--- src/rtl/hazard_ctrl.sv ---
// Pipeline hazard / PC-redirect controller: freeze on dmem wait, redirect with pending
// target across imem wait states, load-use bubble. Perf counters under HAZARD_CTRL_PERF_EN.
module hazard_ctrl #(
  parameter int unsigned XLEN  = 32,
  parameter int unsigned CNT_W = 32
) (
  input  logic             clk_i,
  input  logic             rst_ni,
  input  logic             redirect_valid_i,
  input  logic [XLEN-1:0]  redirect_pc_i,
  input  logic             imem_ready_i,
  input  logic             dmem_ready_i,
  input  logic             dx_mem_rd_i,
  input  logic [4:0]       dx_rd_addr_i,
  input  logic [4:0]       fd_rs1_addr_i,
  input  logic [4:0]       fd_rs2_addr_i,
  input  logic             fd_rs1_used_i,
  input  logic             fd_rs2_used_i,
  output logic             pc_sel_o,
  output logic [XLEN-1:0]  pc_target_o,
  output logic             pc_en_o,
  output logic             fd_en_o,
  output logic             dx_en_o,
  output logic             fd_flush_o,
  output logic             dx_flush_o,
  output logic [CNT_W-1:0] redirect_cnt_o,
  output logic [CNT_W-1:0] stall_cnt_o
);

  typedef enum logic [1:0] {RUN, RDR_WAIT, FREEZE} state_t;

  state_t          state, state_nxt, ret_state, ret_nxt, eff;
  logic [XLEN-1:0] pending_pc, pending_nxt;
  logic            load_use;

  assign load_use = dx_mem_rd_i && (dx_rd_addr_i != '0) &&
                    ((fd_rs1_used_i && (fd_rs1_addr_i == dx_rd_addr_i)) ||
                     (fd_rs2_used_i && (fd_rs2_addr_i == dx_rd_addr_i)));

  // Leaving FREEZE is Mealy: the release cycle already behaves as the saved state.
  assign eff = (state == FREEZE) ? ret_state : state;

  always_ff @(posedge clk_i or negedge rst_ni) begin
    if (!rst_ni) begin
      state      <= RUN;
      ret_state  <= RUN;
      pending_pc <= '0;
    end else begin
      state      <= state_nxt;
      ret_state  <= ret_nxt;
      pending_pc <= pending_nxt;
    end
  end

  always_comb begin
    state_nxt   = state;
    ret_nxt     = ret_state;
    pending_nxt = pending_pc;
    pc_sel_o    = 1'b0;
    pc_target_o = '0;
    pc_en_o     = 1'b0;
    fd_en_o     = 1'b0;
    dx_en_o     = 1'b0;
    fd_flush_o  = 1'b0;
    dx_flush_o  = 1'b0;
    if (!rst_ni) begin
      fd_flush_o = 1'b1;
      dx_flush_o = 1'b1;
    end else if (!dmem_ready_i) begin
      state_nxt = FREEZE;
      ret_nxt   = eff;
    end else if (eff == RDR_WAIT) begin
      // Flushes are constant here so imem_ready_i never reaches them combinationally.
      pc_sel_o    = 1'b1;
      pc_target_o = pending_pc;
      pc_en_o     = imem_ready_i;
      fd_en_o     = 1'b1;
      dx_en_o     = 1'b1;
      fd_flush_o  = 1'b1;
      dx_flush_o  = 1'b1;
      state_nxt   = imem_ready_i ? RUN : RDR_WAIT;
    end else if (redirect_valid_i) begin
      pc_sel_o    = 1'b1;
      pc_target_o = redirect_pc_i;
      pc_en_o     = imem_ready_i;
      fd_en_o     = 1'b1;
      dx_en_o     = 1'b1;
      fd_flush_o  = 1'b1;
      dx_flush_o  = 1'b1;
      state_nxt   = imem_ready_i ? RUN : RDR_WAIT;
      if (!imem_ready_i) pending_nxt = redirect_pc_i;
    end else if (load_use) begin
      dx_en_o    = 1'b1;
      dx_flush_o = 1'b1;
      state_nxt  = RUN;
    end else begin
      pc_en_o    = imem_ready_i;
      fd_en_o    = 1'b1;
      dx_en_o    = 1'b1;
      fd_flush_o = !imem_ready_i;
      state_nxt  = RUN;
    end
  end

`ifdef HAZARD_CTRL_PERF_EN
  logic             redirect_acc, stall_evt;
  logic [CNT_W-1:0] redirect_cnt, stall_cnt;

  assign redirect_acc = dmem_ready_i && (eff == RUN) && redirect_valid_i;
  assign stall_evt    = !dmem_ready_i || ((eff == RUN) && !redirect_valid_i && load_use);

  always_ff @(posedge clk_i or negedge rst_ni) begin
    if (!rst_ni) begin
      redirect_cnt <= '0;
      stall_cnt    <= '0;
    end else begin
      if (redirect_acc) redirect_cnt <= redirect_cnt + CNT_W'(1);
      if (stall_evt)    stall_cnt    <= stall_cnt + CNT_W'(1);
    end
  end

  assign redirect_cnt_o = redirect_cnt;
  assign stall_cnt_o    = stall_cnt;
`else
  assign redirect_cnt_o = '0;
  assign stall_cnt_o    = '0;
`endif

endmodule

--- config.mk ---
export PLATFORM = asap7
export DESIGN_NAME = hazard_ctrl
export DESIGN_NICKNAME = d
export VERILOG_FILES = /design/src/rtl/hazard_ctrl.sv
export SDC_FILE = /design/constraint.sdc
export NUM_CORES = 1
export LEC_CHECK = 0
export BUFFER_PORTS_ARGS = -buffer_cell BUFx2_ASAP7_75t_R
export CORE_ASPECT_RATIO = 0.75
export CORE_MARGIN = 1
export CORE_UTILIZATION = 49
export CORNER = WC
export DETAILED_ROUTE_END_ITERATION = 7
export PLACE_DENSITY = 0.83
export SLEW_MARGIN = 30
export SYNTH_ARGS = -nofsm -noshare
export SYNTH_HDL_FRONTEND = slang
export SYNTH_SLANG_ARGS = --single-unit
--- constraint.sdc ---
# times in ps, capacitances in fF
create_clock -name clk_i -period 515 [get_ports clk_i]
set_clock_uncertainty 20 [all_clocks]
set_input_delay 103 -clock clk_i [delete_from_list [all_inputs] [get_ports clk_i]]
set_output_delay 103 -clock clk_i [all_outputs]
set_load 0.5 [all_outputs]
==> out/results.txt, run 1 <==
The congestion estimate from routability-driven global placement came to 0.5435. The final reports fail on negative setup slack. The tools report the level count of the clock H-tree as 2. The internal portion of the total power is 153.6 µW.

The slack of the critical path came out at -71.13 ps. A synthesized cell averages 0.1163 µm². In the finished design, the share of the clock period the worst path needs comes to 113.8%. The initial core utilization came out at 51.03%. Entering global routing, the biggest net connects 39 pins.

Together, buffers and inverters on the worst path number 4. The register-to-register setup slack came out at 22 ps. After detailed placement, the design holds a cell count of 511. The layout net count came out at 534.

No sink is reached through more buffers than the 2 on the longest clock path. For the total congestion overflow, the log shows 0. The worst hold path belongs to the class input pin to flop. The first TritonRoute pass finished after 4 iterations.

The remaining design rule violation count was 0; the DRC violation total after the first TritonRoute iteration was 82. The number of hold violations in the final report was 0; the final total negative setup slack was -2393 ps. Maximum resistive drop on vdd: 2269 µV. Clock-pin slew was measured on the worst setup and hold paths at 35 ps.

Along the worst path, the maximum fanout reaches 5. Sorting the synthesized cells by how often they occur yields BUFx2 (108), AO21x1 (64), INVx1 (38). The switching power was 73.17 µW; the area growth from synthesis to layout was 19.86%. The synthesized design contains 36 register bits.

Before CTS, the worst setup slack after placement is -2.767 ps. STA puts the critical path data arrival time at 463 ps. Dominant cell type by area after synthesis: DFFASRHQNx1. TritonCTS built the clock tree. Setup violations remaining at the end of the flow were counted as 37.

Ranked by total cell area, the synthesized netlist is headed by DFFASRHQNx1 (32%), BUFx2 (18%), AO21x1 (13%). The design area was 51.73 µm²; the count of distinct cell types in the synthesized netlist was 29. Largest delay contributor family on the critical path: buffers and inverters. Headroom to the max-slew limit came out at 45.06%. The worst-margin pin slew came out at 175.8 ps.

The tools report the number of clock sinks seen by CTS as 36. The number of I/O pins was 157. The number of antenna repair diodes was 0. The tree is rooted in a BUFx4. The critical path goes through INVx2, OR4x2, BUFx6f, BUFx6f, AO21x1, OA211x2, BUFx3.

The first-pass GRT wire length was 1.618 mm. Detailed placement finished with a half-perimeter wire length of 719 µm. The number of clock buffers added by TritonCTS is 5. The core box area is 84.56 µm². Remaining number of nets flagged by the antenna check after routing: 0. Once layout is complete, the cells apart from fillers number 538. The run gives 1 as the number of warnings issued by yosys.

The most common cell in the synthesized netlist is BUFx2. For the worst flop-to-flop path, the logic depth is 8. The share of total power dissipated in combinational logic is 41.4%. Along the worst hold path, the cell count comes to 3.

In the routed layout, each cell is associated on average with a via count of 6.714. The worst reg2reg path endpoint was pending_pc[19]. For this design the static power due to leakage is 0.6017 µW. Among all flip-flop cells after synthesis, the most frequent one is DFFASRHQNx1. The startpoint type of the worst setup path was a flop. The cell area that synthesis handed to floorplanning was 43.16 µm². The horizontal die dimension came out at 12.84 µm. The library cell contributing the largest single delay on the critical path was DFFASRHQNx1. The part of the total power dissipated in the clock network was 22.3%.

The worst setup path is captured at an output pin. Timing would allow up to 1.706 GHz. The number of pins exceeding their max-slew limit in the final report was 0; the total of buffers placed on input and output ports was 92. In this run the cell area measured after placement is 47.50 µm². The async set-reset flop share out of synthesis came out at 100.0%. The proportion of layout cells with a drive suffix above 1 is 39.58%.

The cell that appears most often on the critical path is BUFx6f. The startpoint of the most critical register-to-register path is state[0]. In this run the biggest area consumer among cell types represents 31.62% of the synthesized area.

Global routing consumed, over all layers together, 9.648% of the routing resources. Summed over all layers, the routed wires come to 1.054 mm. The final period demand of the worst path was 586.1 ps. The run gives 31.62% as the share of synthesized area occupied by flip-flops and latches.

Net switching is 32.19% of the power. Of the total power, registers draw 36.3%. The flow ran to the end, but the final reports show violations.

Setup repair after global routing could not meet its margin everywhere. For the number of inserted filler cells in the final layout, the log shows 484. The die covers 130.0 µm².

STA puts the critical path data required time at 392 ps. The tools report the max capacitance violation total as 0. The worst hold path endpoint was pending_pc[11]. The worst hold path begins at redirect_pc_i[11]. The power density over cell area works out to 4395 nW/µm².

The worst setup path is of the flop to output pin kind. Counting every instance in the synthesized netlist gives 371. The via count was 3,612; the vertical die dimension was 10.13 µm. After detailed routing, the average wire length per cell comes to 1.959 µm.

The cell row count was 29; the clock network latency to the later pin of the worst-skew pair was 79 ps. The largest single stage delay on the critical path is 96 ps. The number of global-route vias before repair is 3,406.
[per-stage QoR]
step | hold WS [ps] | utilization [%] | power, µW
5_1_grt | 46.89 | 61.17 | 234.4
2_1_floorplan | 54.75 | - | 155.7
3_3_place_gp | 68.15 | 56.17 | 162.3
4_1_cts | 47.45 | 61.00 | 225.3
3_5_place_dp | 68.38 | 56.17 | 163.8
6_report | 47.52 | 61.17 | 227.3
[power groups by stage]
stage / Clock [µW] / Combinational, µW / Sequential [µW]
floorplan: 0 / 71.7 / 84.0
global placement: 0 / 78.3 / 84.1
detailed placement: 0 / 79.5 / 84.4
CTS: 50.3 / 92.3 / 82.7
global route: 52.2 / 98.9 / 83.3
finish: 50.7 / 94.1 / 82.6
[area by class of cell]
type | count | area, µm² | area share (%)
timing repair buffer | 124 | 10.67 | 20.63
tap | 58 | 1.691 | 3.269
clock buffer | 7 | 0.9185 | 1.776
sequential | 36 | 13.65 | 26.38
inverter | 39 | 1.735 | 3.354
clock inverter | 1 | 0.1021 | 0.1973
multi-input combinational | 173 | 18.59 | 35.94
tie | 100 | 4.374 | 8.455
[layout by cell type, fill, tap and decap left out, drive strengths merged]
master	Yosys	layout
BUF	124	131
OR5	2	2
TIEHI	1	36
OA31	1	4
OA222	1	1
OAI21	1	1
AOI22	1	1
AOI21	2	2
AO21	64	64
OA211	33	33
AND4	35	35
OR3	2	2
AO32	2	2
AND2	4	4
DFFASRHQN	36	36
TIELO	1	64
NAND2	4	4
OR4	2	2
AND3	3	3
AO221	1	1
XNOR2	10	10
OA21	1	1
INV	39	40
NAND3	1	1
[cells by family after synthesis]
logic type      synth area share, %
simple gates                  12.57
compound gates                25.07
flops                         31.62
other cells                  0.2027
buf+inv                       26.82
xor+xnor                      3.716
[worst min-delay path: stages]
cell,delay [ps]
BUFx2,24
AND4x1,22
AO21x1,26
[metal layers]
metal	global-route usage (%)	up-vias	wire length [µm]
M5	4.542	0	97
M6	0	0	0
M4	3.753	110	144
M3	18.01	363	472
M2	21.14	1830	339
M1	-	1309	-
M7	0	-	0
[what timing repair did]
| action | CTS | global route |
|---|---|---|
| pin swaps | 40 | 3 |
| setup endpoints to repair | 37 | 37 |
| gates resized for setup | 52 | 0 |
| hold buffers | 0 | 0 |
| setup buffers | 10 | 2 |
| gates cloned | 7 | 0 |
[worst max path at each step]
stage / start / endpoint / slack [ps] / cells past startpoint
after floorplan: state[1] / pc_target_o[23] / 19 / 6
after global placement: state[1] / pc_target_o[21] / 5 / 5
after detailed placement: state[1] / pc_target_o[13] / -3 / 5
after CTS: state[0] / pc_target_o[13] / -72 / 7
after global routing: state[1] / pc_target_o[13] / -85 / 6
final: state[0] / pc_target_o[13] / -71 / 7
[state kept, by name (all words and copies together), names as in the netlist]
register	flops
pending_pc	32
state	2
ret_state	2
Note: power is estimated with default switching activity, not from simulation.
==> run 2, diff against run 1 <==
--- a/config.mk
+++ b/config.mk
@@ -6,12 +6,12 @@
 export NUM_CORES = 1
 export LEC_CHECK = 0
 export BUFFER_PORTS_ARGS = -buffer_cell BUFx2_ASAP7_75t_R
-export CORE_ASPECT_RATIO = 0.75
+export CORE_ASPECT_RATIO = 1.5
 export CORE_MARGIN = 1
-export CORE_UTILIZATION = 49
+export CORE_UTILIZATION = 45
 export CORNER = WC
 export DETAILED_ROUTE_END_ITERATION = 7
-export PLACE_DENSITY = 0.83
+export PLACE_DENSITY = 0.77
 export SLEW_MARGIN = 30
 export SYNTH_ARGS = -nofsm -noshare
 export SYNTH_HDL_FRONTEND = slang
==> run 2 against run 1 <==
Against the previous run: the run still ends with negative setup slack unresolved; via count down 0.69%; worst setup slack better by 9.1 ps; non-clock buffer count down 7; fmax up 1.6%; die area up 7.6%; power down 5.2%; largest cell class unchanged.
==> out/results.txt, run 2 (synthesis results as in run 1) <==
In this run the cell area measured after placement is 48.48 µm². The first global-routing pass estimated 1.555 mm of wire. The remaining design rule violation count was 0. In this run the power density over the cells is 4173 nW/µm². The wire-length estimate of the detail-placed layout is 705.1 µm.

The number of global-route vias before repair is 3,400. Summed over all cells, the static leakage comes to 0.5767 µW. Number of antenna repair diodes: 0. The total iterations of the first detailed-routing run came out at 4. After layout, the design draws a total of 215.5 µW.

Area growth from synthesis to layout: 19.63%. Register containing the most flip-flops in the final layout: pending_pc. At the end of routability-driven placement, the weighted congestion stood at 0.5688. Row generation in the floorplan step produced 44 rows.

In the final layout, the registers with the most flip-flops are pending_pc: 32 flops, ret_state: 2 flops, state: 2 flops. The total CTS buffers came out at 5. The tools report the total wire length as 1.039 mm. The final reports fail on negative setup slack. Clock-pin slew was measured on the worst setup and hold paths at 31 ps.

Final count of negative-setup-slack endpoints: 37. The die is 13.99 µm tall. Across every metal layer, demand over resource in global routing totals 8.635%. The slack of the critical path is -62.02 ps.

The worst endpoint data arrival time is 454 ps, and the worst slack at placement is 3.150 ps. Type of the tightest min-delay check: input pin to flop. The final critical-path share of the clock period was 112.0%.

The number of I/O pins is 157. Along the worst hold path, the cell count comes to 3. The total of buffers placed on input and output ports is 92, and the total congestion overflow is 0.

The design area was 51.63 µm². The worst hold margin was 50.70 ps. The category of the critical setup timing path was flop to output pin.

The tools report the worst reg2reg path endpoint as pending_pc[25]. In the layout the commonest cells are BUFx2 (74), AO21x1 (64), TIELOx1 (64). Entering global routing, the biggest net connects 38 pins.

Leaving out fill and tap cells, the most frequent cell in the layout is BUFx2. Dividing the detail-routed wire length by the instance count gives 1.855 µm. The register-to-register setup slack came out at 20 ps. Once the floorplan was initialized, standard cells occupied 45.76% of the core. The area of the die was 139.9 µm². For the number of pins exceeding their max-slew limit in the final report, the log shows 0. Data on the critical path is required at its endpoint by 392 ps. The flow ran to the end, but the final reports show violations. The worst setup path is launched from a flop.

The tools report the worst hold path endpoint as pending_pc[14]. The proportion of layout cells with a drive suffix above 1 is 38.56%, and the remaining number of nets flagged by the antenna check after routing is 0. In this run the worst path has a maximum fanout of 17.

Clock latency on the worst-skew pair, taken at its later pin, is 78 ps. Level count of the clock H-tree: 2. The logs give 36 for the number of clock sinks seen by CTS and 543 for the number of placed instances, taps included.

The run gives 3,587 as the via count. The worst-margin pin slew came out at 170.9 ps. The worst setup path is captured at an output pin. For the final cell count without fillers, the log shows 560. For the worst flop-to-flop path, the logic depth is 7. The DRC violation total after the first TritonRoute iteration came out at 107.

The upper clock frequency limit is 1.733 GHz. In this run the deepest clock path goes through 2 buffers. The horizontal die dimension is 9.995 µm. The worst path needs 577.0 ps of the cycle, external delays included. TritonCTS built the clock tree. The tools report the critical hold path startpoint as redirect_pc_i[14]. Max-cap violations in this run came to 0. The final layout contains 527 nets. The relative slew slack came out at 46.60%. For the core box area, the log shows 94.30 µm².

Setup repair after global routing could not meet its margin everywhere. CTS placed an instance of BUFx4 at the clock tree root. VDD sags by at most 1124 µV. The via-per-instance ratio came out at 6.405. In this run the critical register-to-register path is launched from ret_state[1]. The flip-flop count of the largest register, all copies and words added is 32. The run gives 0 as the number of hold violations in the final report.
==> run 2: cell count changes in the layout (fill, tap and decap cells not counted) <==
cell and delta:
BUFx8 +2, BUFx6f -3, BUFx10 -1, BUFx2 +3, BUFx3 -8, BUFx4f +1
INVx1 +1, BUFx12f -1, INVx2 -1, NAND2x1 -1, NAND2x2 +1, INVx5 -1
==> run 2: power by group <==
group	switching, µW	internal (µW)
Combinational	43.5	45.0
Sequential	5.06	77.5
Clock	19.9	23.9
Total	68.5	146
==> run 2: metrics by stage <==
step | utilization [%] | setup TNS, ps
5_1_grt | 54.75 | -2573
2_1_floorplan | - | 0
3_3_place_gp | 51.39 | 0
6_report | 54.75 | -2119
3_5_place_dp | 51.41 | 0
4_1_cts | 54.44 | -2008
==> run 2: critical path, stage by stage, from the launching register on <==
cell and delay, ps:
DFFASRHQNx1 92, INVx1 18, OR4x2 99, BUFx12f 46, AO21x1 34, OA211x2 56
BUFx3 29
==> run 2: repair_timing <==
action                                  4_1_cts  5_1_grt
endpoints found under the hold margin         0        0
setup buffers                                 4        0
gates resized for setup                      42        4
gates cloned                                  5        1
hold buffers                                  0        0
endpoints found under the setup margin       37       45
pin swaps                                     8        2
==> run 2: cell type report <==
cell class	count	area, µm²
clock buffer	7	0.8602
fill	539	42.68
inverter	39	1.720
multi-input combinational	173	18.65
sequential	36	13.65
tap	88	2.566
tie	100	4.374
timing repair buffer	117	9.812
==> run 2: worst max-delay path by stage <==
stage / startpoint / endpoint / slack (ps) / cells past startpoint
floorplan: state[1] / pc_target_o[23] / 19 / 6
global placement: ret_state[0] / pc_target_o[7] / 5 / 5
detailed placement: dmem_ready_i / pc_target_o[7] / 3 / 5
CTS: ret_state[0] / pc_target_o[7] / -61 / 5
global route: state[0] / pc_target_o[7] / -75 / 6
finish: ret_state[1] / pc_target_o[7] / -62 / 6
==> run 2: layer usage <==
layer	vias to the layer above	track usage [%]	wire, µm
M4	81	4.884	152
M2	1883	15.64	305
M1	1294	-	-
M3	329	17.71	513
M6	0	0	0
M7	-	0	0
M5	0	4.001	67
==> run 3, diff against run 2 <==
--- a/config.mk
+++ b/config.mk
@@ -5,13 +5,14 @@
 export SDC_FILE = /design/constraint.sdc
 export NUM_CORES = 1
 export LEC_CHECK = 0
+export ABC_AREA = 1
 export BUFFER_PORTS_ARGS = -buffer_cell BUFx2_ASAP7_75t_R
 export CORE_ASPECT_RATIO = 1.5
 export CORE_MARGIN = 1
 export CORE_UTILIZATION = 45
 export CORNER = WC
 export DETAILED_ROUTE_END_ITERATION = 7
-export PLACE_DENSITY = 0.77
+export PLACE_DENSITY = 0.78
 export SLEW_MARGIN = 30
 export SYNTH_ARGS = -nofsm -noshare
 export SYNTH_HDL_FRONTEND = slang
==> run 3 against run 2 <==
Against the previous run: the run still ends with negative setup slack unresolved; largest power group is now registers; non-clock buffer count shrank 1; area after synthesis shrank 7.7%; critical path type unchanged; sequential share of layout area grew 0.64 points; register-to-register slack gained 19 ps; design area shrank 2.4%; clock-buffer cell count shrank 1; worst setup slack gained 7.3 ps.
==> out/results.txt, run 3 <==
The flow ran to the end, but the final reports show violations. The final reports fail on negative setup slack. The share of total power in sequential cells is 42.2%. Across the whole layout, storage elements account for 13.65 µm². Leaving out fill and tap cells, the most frequent cell in the layout is BUFx2. The mean instance size in the synthesized netlist was 0.1214 µm²; the number of I/O pins was 157.

The logs give 130.9 µm² for the area of the die and 24 for the count of distinct cell types in the synthesized netlist. After detailed routing, the total wire length is 825 µm. The largest registers in the layout are pending_pc: 32 flops, ret_state: 2 flops, state: 2 flops. The worst hold path begins at redirect_pc_i[24].

Along the worst hold path, the cell count comes to 2. The total of buffers placed on input and output ports is 92. The top cell types in the final layout, fill and taps aside, are BUFx2 (94), NOR2x1 (67), AO21x1 (66).

The half-perimeter wire length after detailed placement was 646.6 µm; the number of inserted filler cells in the final layout was 495. For the share of synthesized area occupied by flip-flops and latches, the log shows 34.26%. Clock tree synthesis found a total of 36 sinks. The number of pins exceeding their max-slew limit in the final report was 0. The H-tree was split into 2 levels. At the pin with the least slew margin, the transition time is 159.4 ps. In this run, the number of DRC markers left after iteration 0 of detailed routing was 30.

The signal on the critical path passes through AOI21x1, NOR2x2, INVx3, BUFx3, NOR2x1, AO21x1, AND2x2, BUFx2. After global routing the overflow that remains totals 0. Dominant cell type by area after synthesis: DFFASRHQNx1. The worst setup path is captured at an output pin. The number of warnings issued by yosys was 1. Part of the total power dissipated in the clock network: 18.7%.

The clock-pin slew reported for the worst setup and hold paths after clock tree synthesis works out to 34 ps. For the max capacitance violation total, the log shows 0. The total iterations of the first detailed-routing run was 4. The register with the most flip-flops in the final layout is pending_pc.

Maximum resistive drop on vdd: 1603 µV. In this run the horizontal extent of the chip is 9.681 µm. The worst endpoint data arrival time came out at 447 ps.

In this run switching power makes up 32.74% of total power. Compared with the post-synthesis result, the final layout area differs by 26.54%. The worst register-to-register path ends at pending_pc[5]. The most used flip-flop cell after synthesis was DFFASRHQNx1.

The remaining design rule violation count was 0; the design area was 50.40 µm². The congestion estimate from routability-driven global placement came to 0.5411. Counting flops and latches in the post-synthesis netlist gives 36.

In this run the power density over the cells is 4578 nW/µm². The analysis attributes to net switching a power of 75.55 µW. Setup violations remaining at the end of the flow were counted as 37. In this run the tightest slew margin relative to its limit is 50.17%.

The number of global-route vias before repair came out at 2,949. The tightest hold path in the finished design has a slack of 30.86 ps. The detailed router placed 2,938 vias in this run. Based on the critical path, the design can be clocked at up to 1.755 GHz. Among all cell types in the netlist, the one instantiated most often is BUFx2. The total area inside the core boundary comes to 86.34 µm². In this run the core area contains 42 standard-cell rows. Clock tree synthesis selected as its root buffer the cell BUFx4. Summing all placed instances gives a cell area of 47.34 µm². Library cell contributing the largest single delay on the critical path: DFFASRHQNx1. The run gives 0 as the number of antenna repair diodes. The count of nets left with antenna violations once routing finished came out at 0. The number of hold violations in the final report came out at 0.

Entering global routing, the biggest net connects 37 pins. The mapped netlist covers 39.83 µm². The run gives 5 as the total CTS buffers. Of all flip-flops after synthesis, the portion carrying an async set or reset was 100.0%. The tools report the register-to-register setup slack as 39 ps. STA puts the critical path data required time at 392 ps.

In the detailed route, the total length drawn on M4 is 120 µm. The floorplan step set the die height to 13.52 µm. Flip-flop count of the largest register, all copies and words added: 32. The proportion of layout cells with a drive suffix above 1 was 37.74%; the final critical-path share of the clock period was 110.6%. The first global-routing pass estimated 1.253 mm of wire.

Setup repair after global routing could not meet its margin everywhere. TritonCTS built the clock tree. The maximum single-stage delay on the critical path is 109 ps.

Counting instances in the post-synthesis netlist gives the leading cell types as BUFx2 (71), NOR2x1 (68), AO21x1 (66). The startpoint type of the worst setup path is a flop. The worst setup path is of the flop to output pin kind. After clock tree synthesis, the flow added hold-fix buffers numbering 0. In this run the worst hold path is classified as input pin to flop. Startpoint of the most critical register-to-register path: state[1].

The total routing resource utilization after global routing is 7.516%. The routed wirelength normalized by instance count is 1.492 µm. The tools report the slack of the critical path as -54.72 ps.

Cell internal power was estimated by the tool at 154.7 µW. Sorting the synthesized cells by area gives the leading types as DFFASRHQNx1 (34%), NOR2x1 (15%), AO21x1 (14%). The layout net count came out at 523. Part of the power in combinational logic: 39.1%. The multi-input combinational cells in the finished layout cover a total of 18.95 µm². The tools report the instance count of the mapped netlist as 328. Counting along the longest clock path gives a buffer depth of 2.

After synthesis, the largest area contributor takes up 34.26% of total cell area. The analysis attributes to cell leakage a power of 0.5356 µW. For the worst flop-to-flop path, the logic depth is 7. The final period demand of the worst path is 569.7 ps.

After detailed routing, the wire length on M2 is 244 µm. The buffers plus inverters on the worst setup path is 3. The tools report the worst hold path endpoint as pending_pc[24].

Once the floorplan was initialized, standard cells occupied 46.13% of the core. The via-per-instance ratio is 5.313. The cell family contributing the most delay on the critical path is flip-flops.

The highest fanout seen on the critical path came out at 4. The wire length on M3 is 393 µm. The clock network latency to the later pin of the worst-skew pair was 79 ps.
-- run 3: logic make-up after synthesis --
logic type	synth area share (%)
flip-flops	34.26
XOR/XNOR	4.026
AND/OR/NAND/NOR	26.06
buffers and inverters	18.08
AO/OA/AOI/OAI	17.35
other	0.2196
-- run 3: power by group through the flow --
stage | sequential [µW] | combinational [µW] | clock [µW]
floorplan | 97.0 | 71.2 | 0
global placement | 98.1 | 79.7 | 0
detailed placement | 98.6 | 80.7 | 0
CTS | 97.2 | 84.9 | 44.4
global route | 98.4 | 95.4 | 46.7
finish | 97.4 | 90.2 | 43.2
-- run 3: timing repair --
item / 4_1_cts / 5_1_grt
setup buffers: 7 / 3
gates resized for setup: 10 / 21
cloned: 0 / 5
pin swaps: 2 / 3
setup endpoints to repair: 36 / 37
-- run 3: final cells by class --
class | instances | share of cell area (%)
multi-input cells | 202 | 37.60
flip-flops and latches | 36 | 27.08
repair buffers | 116 | 19.27
tie cells | 100 | 8.678
well taps | 84 | 4.860
clock buffers | 6 | 1.417
inverters | 6 | 0.6364
clock inverters | 2 | 0.3182
repair inverters | 1 | 0.1446
-- run 3: stage by stage --
step / cells / TNS, ps / util [%] / total power, µW / worst slack [ps]
2_1_floorplan: 426 / 0 / - / 168.3 / 41.50
3_3_place_gp: 530 / 0 / 54.83 / 177.8 / 24.38
3_5_place_dp: 530 / 0 / 54.83 / 179.3 / 15.43
4_1_cts: 545 / -1772 / 56.92 / 226.5 / -53.39
5_1_grt: 553 / -2405 / 58.38 / 240.5 / -72.71
6_report: 553 / -1794 / 58.38 / 230.8 / -54.72
-- run 3: metal layers --
layer | track usage [%] | up-vias | part of all wire, %
M7 | 0 | - | 0
M6 | 0 | 0 | 0
M5 | 4.621 | 0 | 8.1
M4 | 5.220 | 78 | 15
M3 | 14.56 | 227 | 48
M2 | 12.85 | 1476 | 30
M1 | - | 1157 | -
-- run 3: worst reg2reg max path, delay by kind of cell, from the launching register on --
| family | cells | stage delay (ps) |
|---|---|---|
| buf+inv | 3 | 127 |
| flops | 1 | 109 |
| compound gates | 2 | 97 |
| simple gates | 2 | 96 |
-- run 3: worst max-delay path by stage --
stage                     startpoint         endpoint  slack, ps  cells past startpoint
final                       state[1]   pc_target_o[0]        -55                      8
after global routing        state[0]   pc_target_o[0]        -73                      8
after CTS                   state[0]  pc_target_o[26]        -53                      8
after detailed placement    state[0]  pc_target_o[18]         15                      8
after global placement      state[1]   pc_target_o[1]         24                      8
after floorplan             state[1]  pc_target_o[10]         41                      8
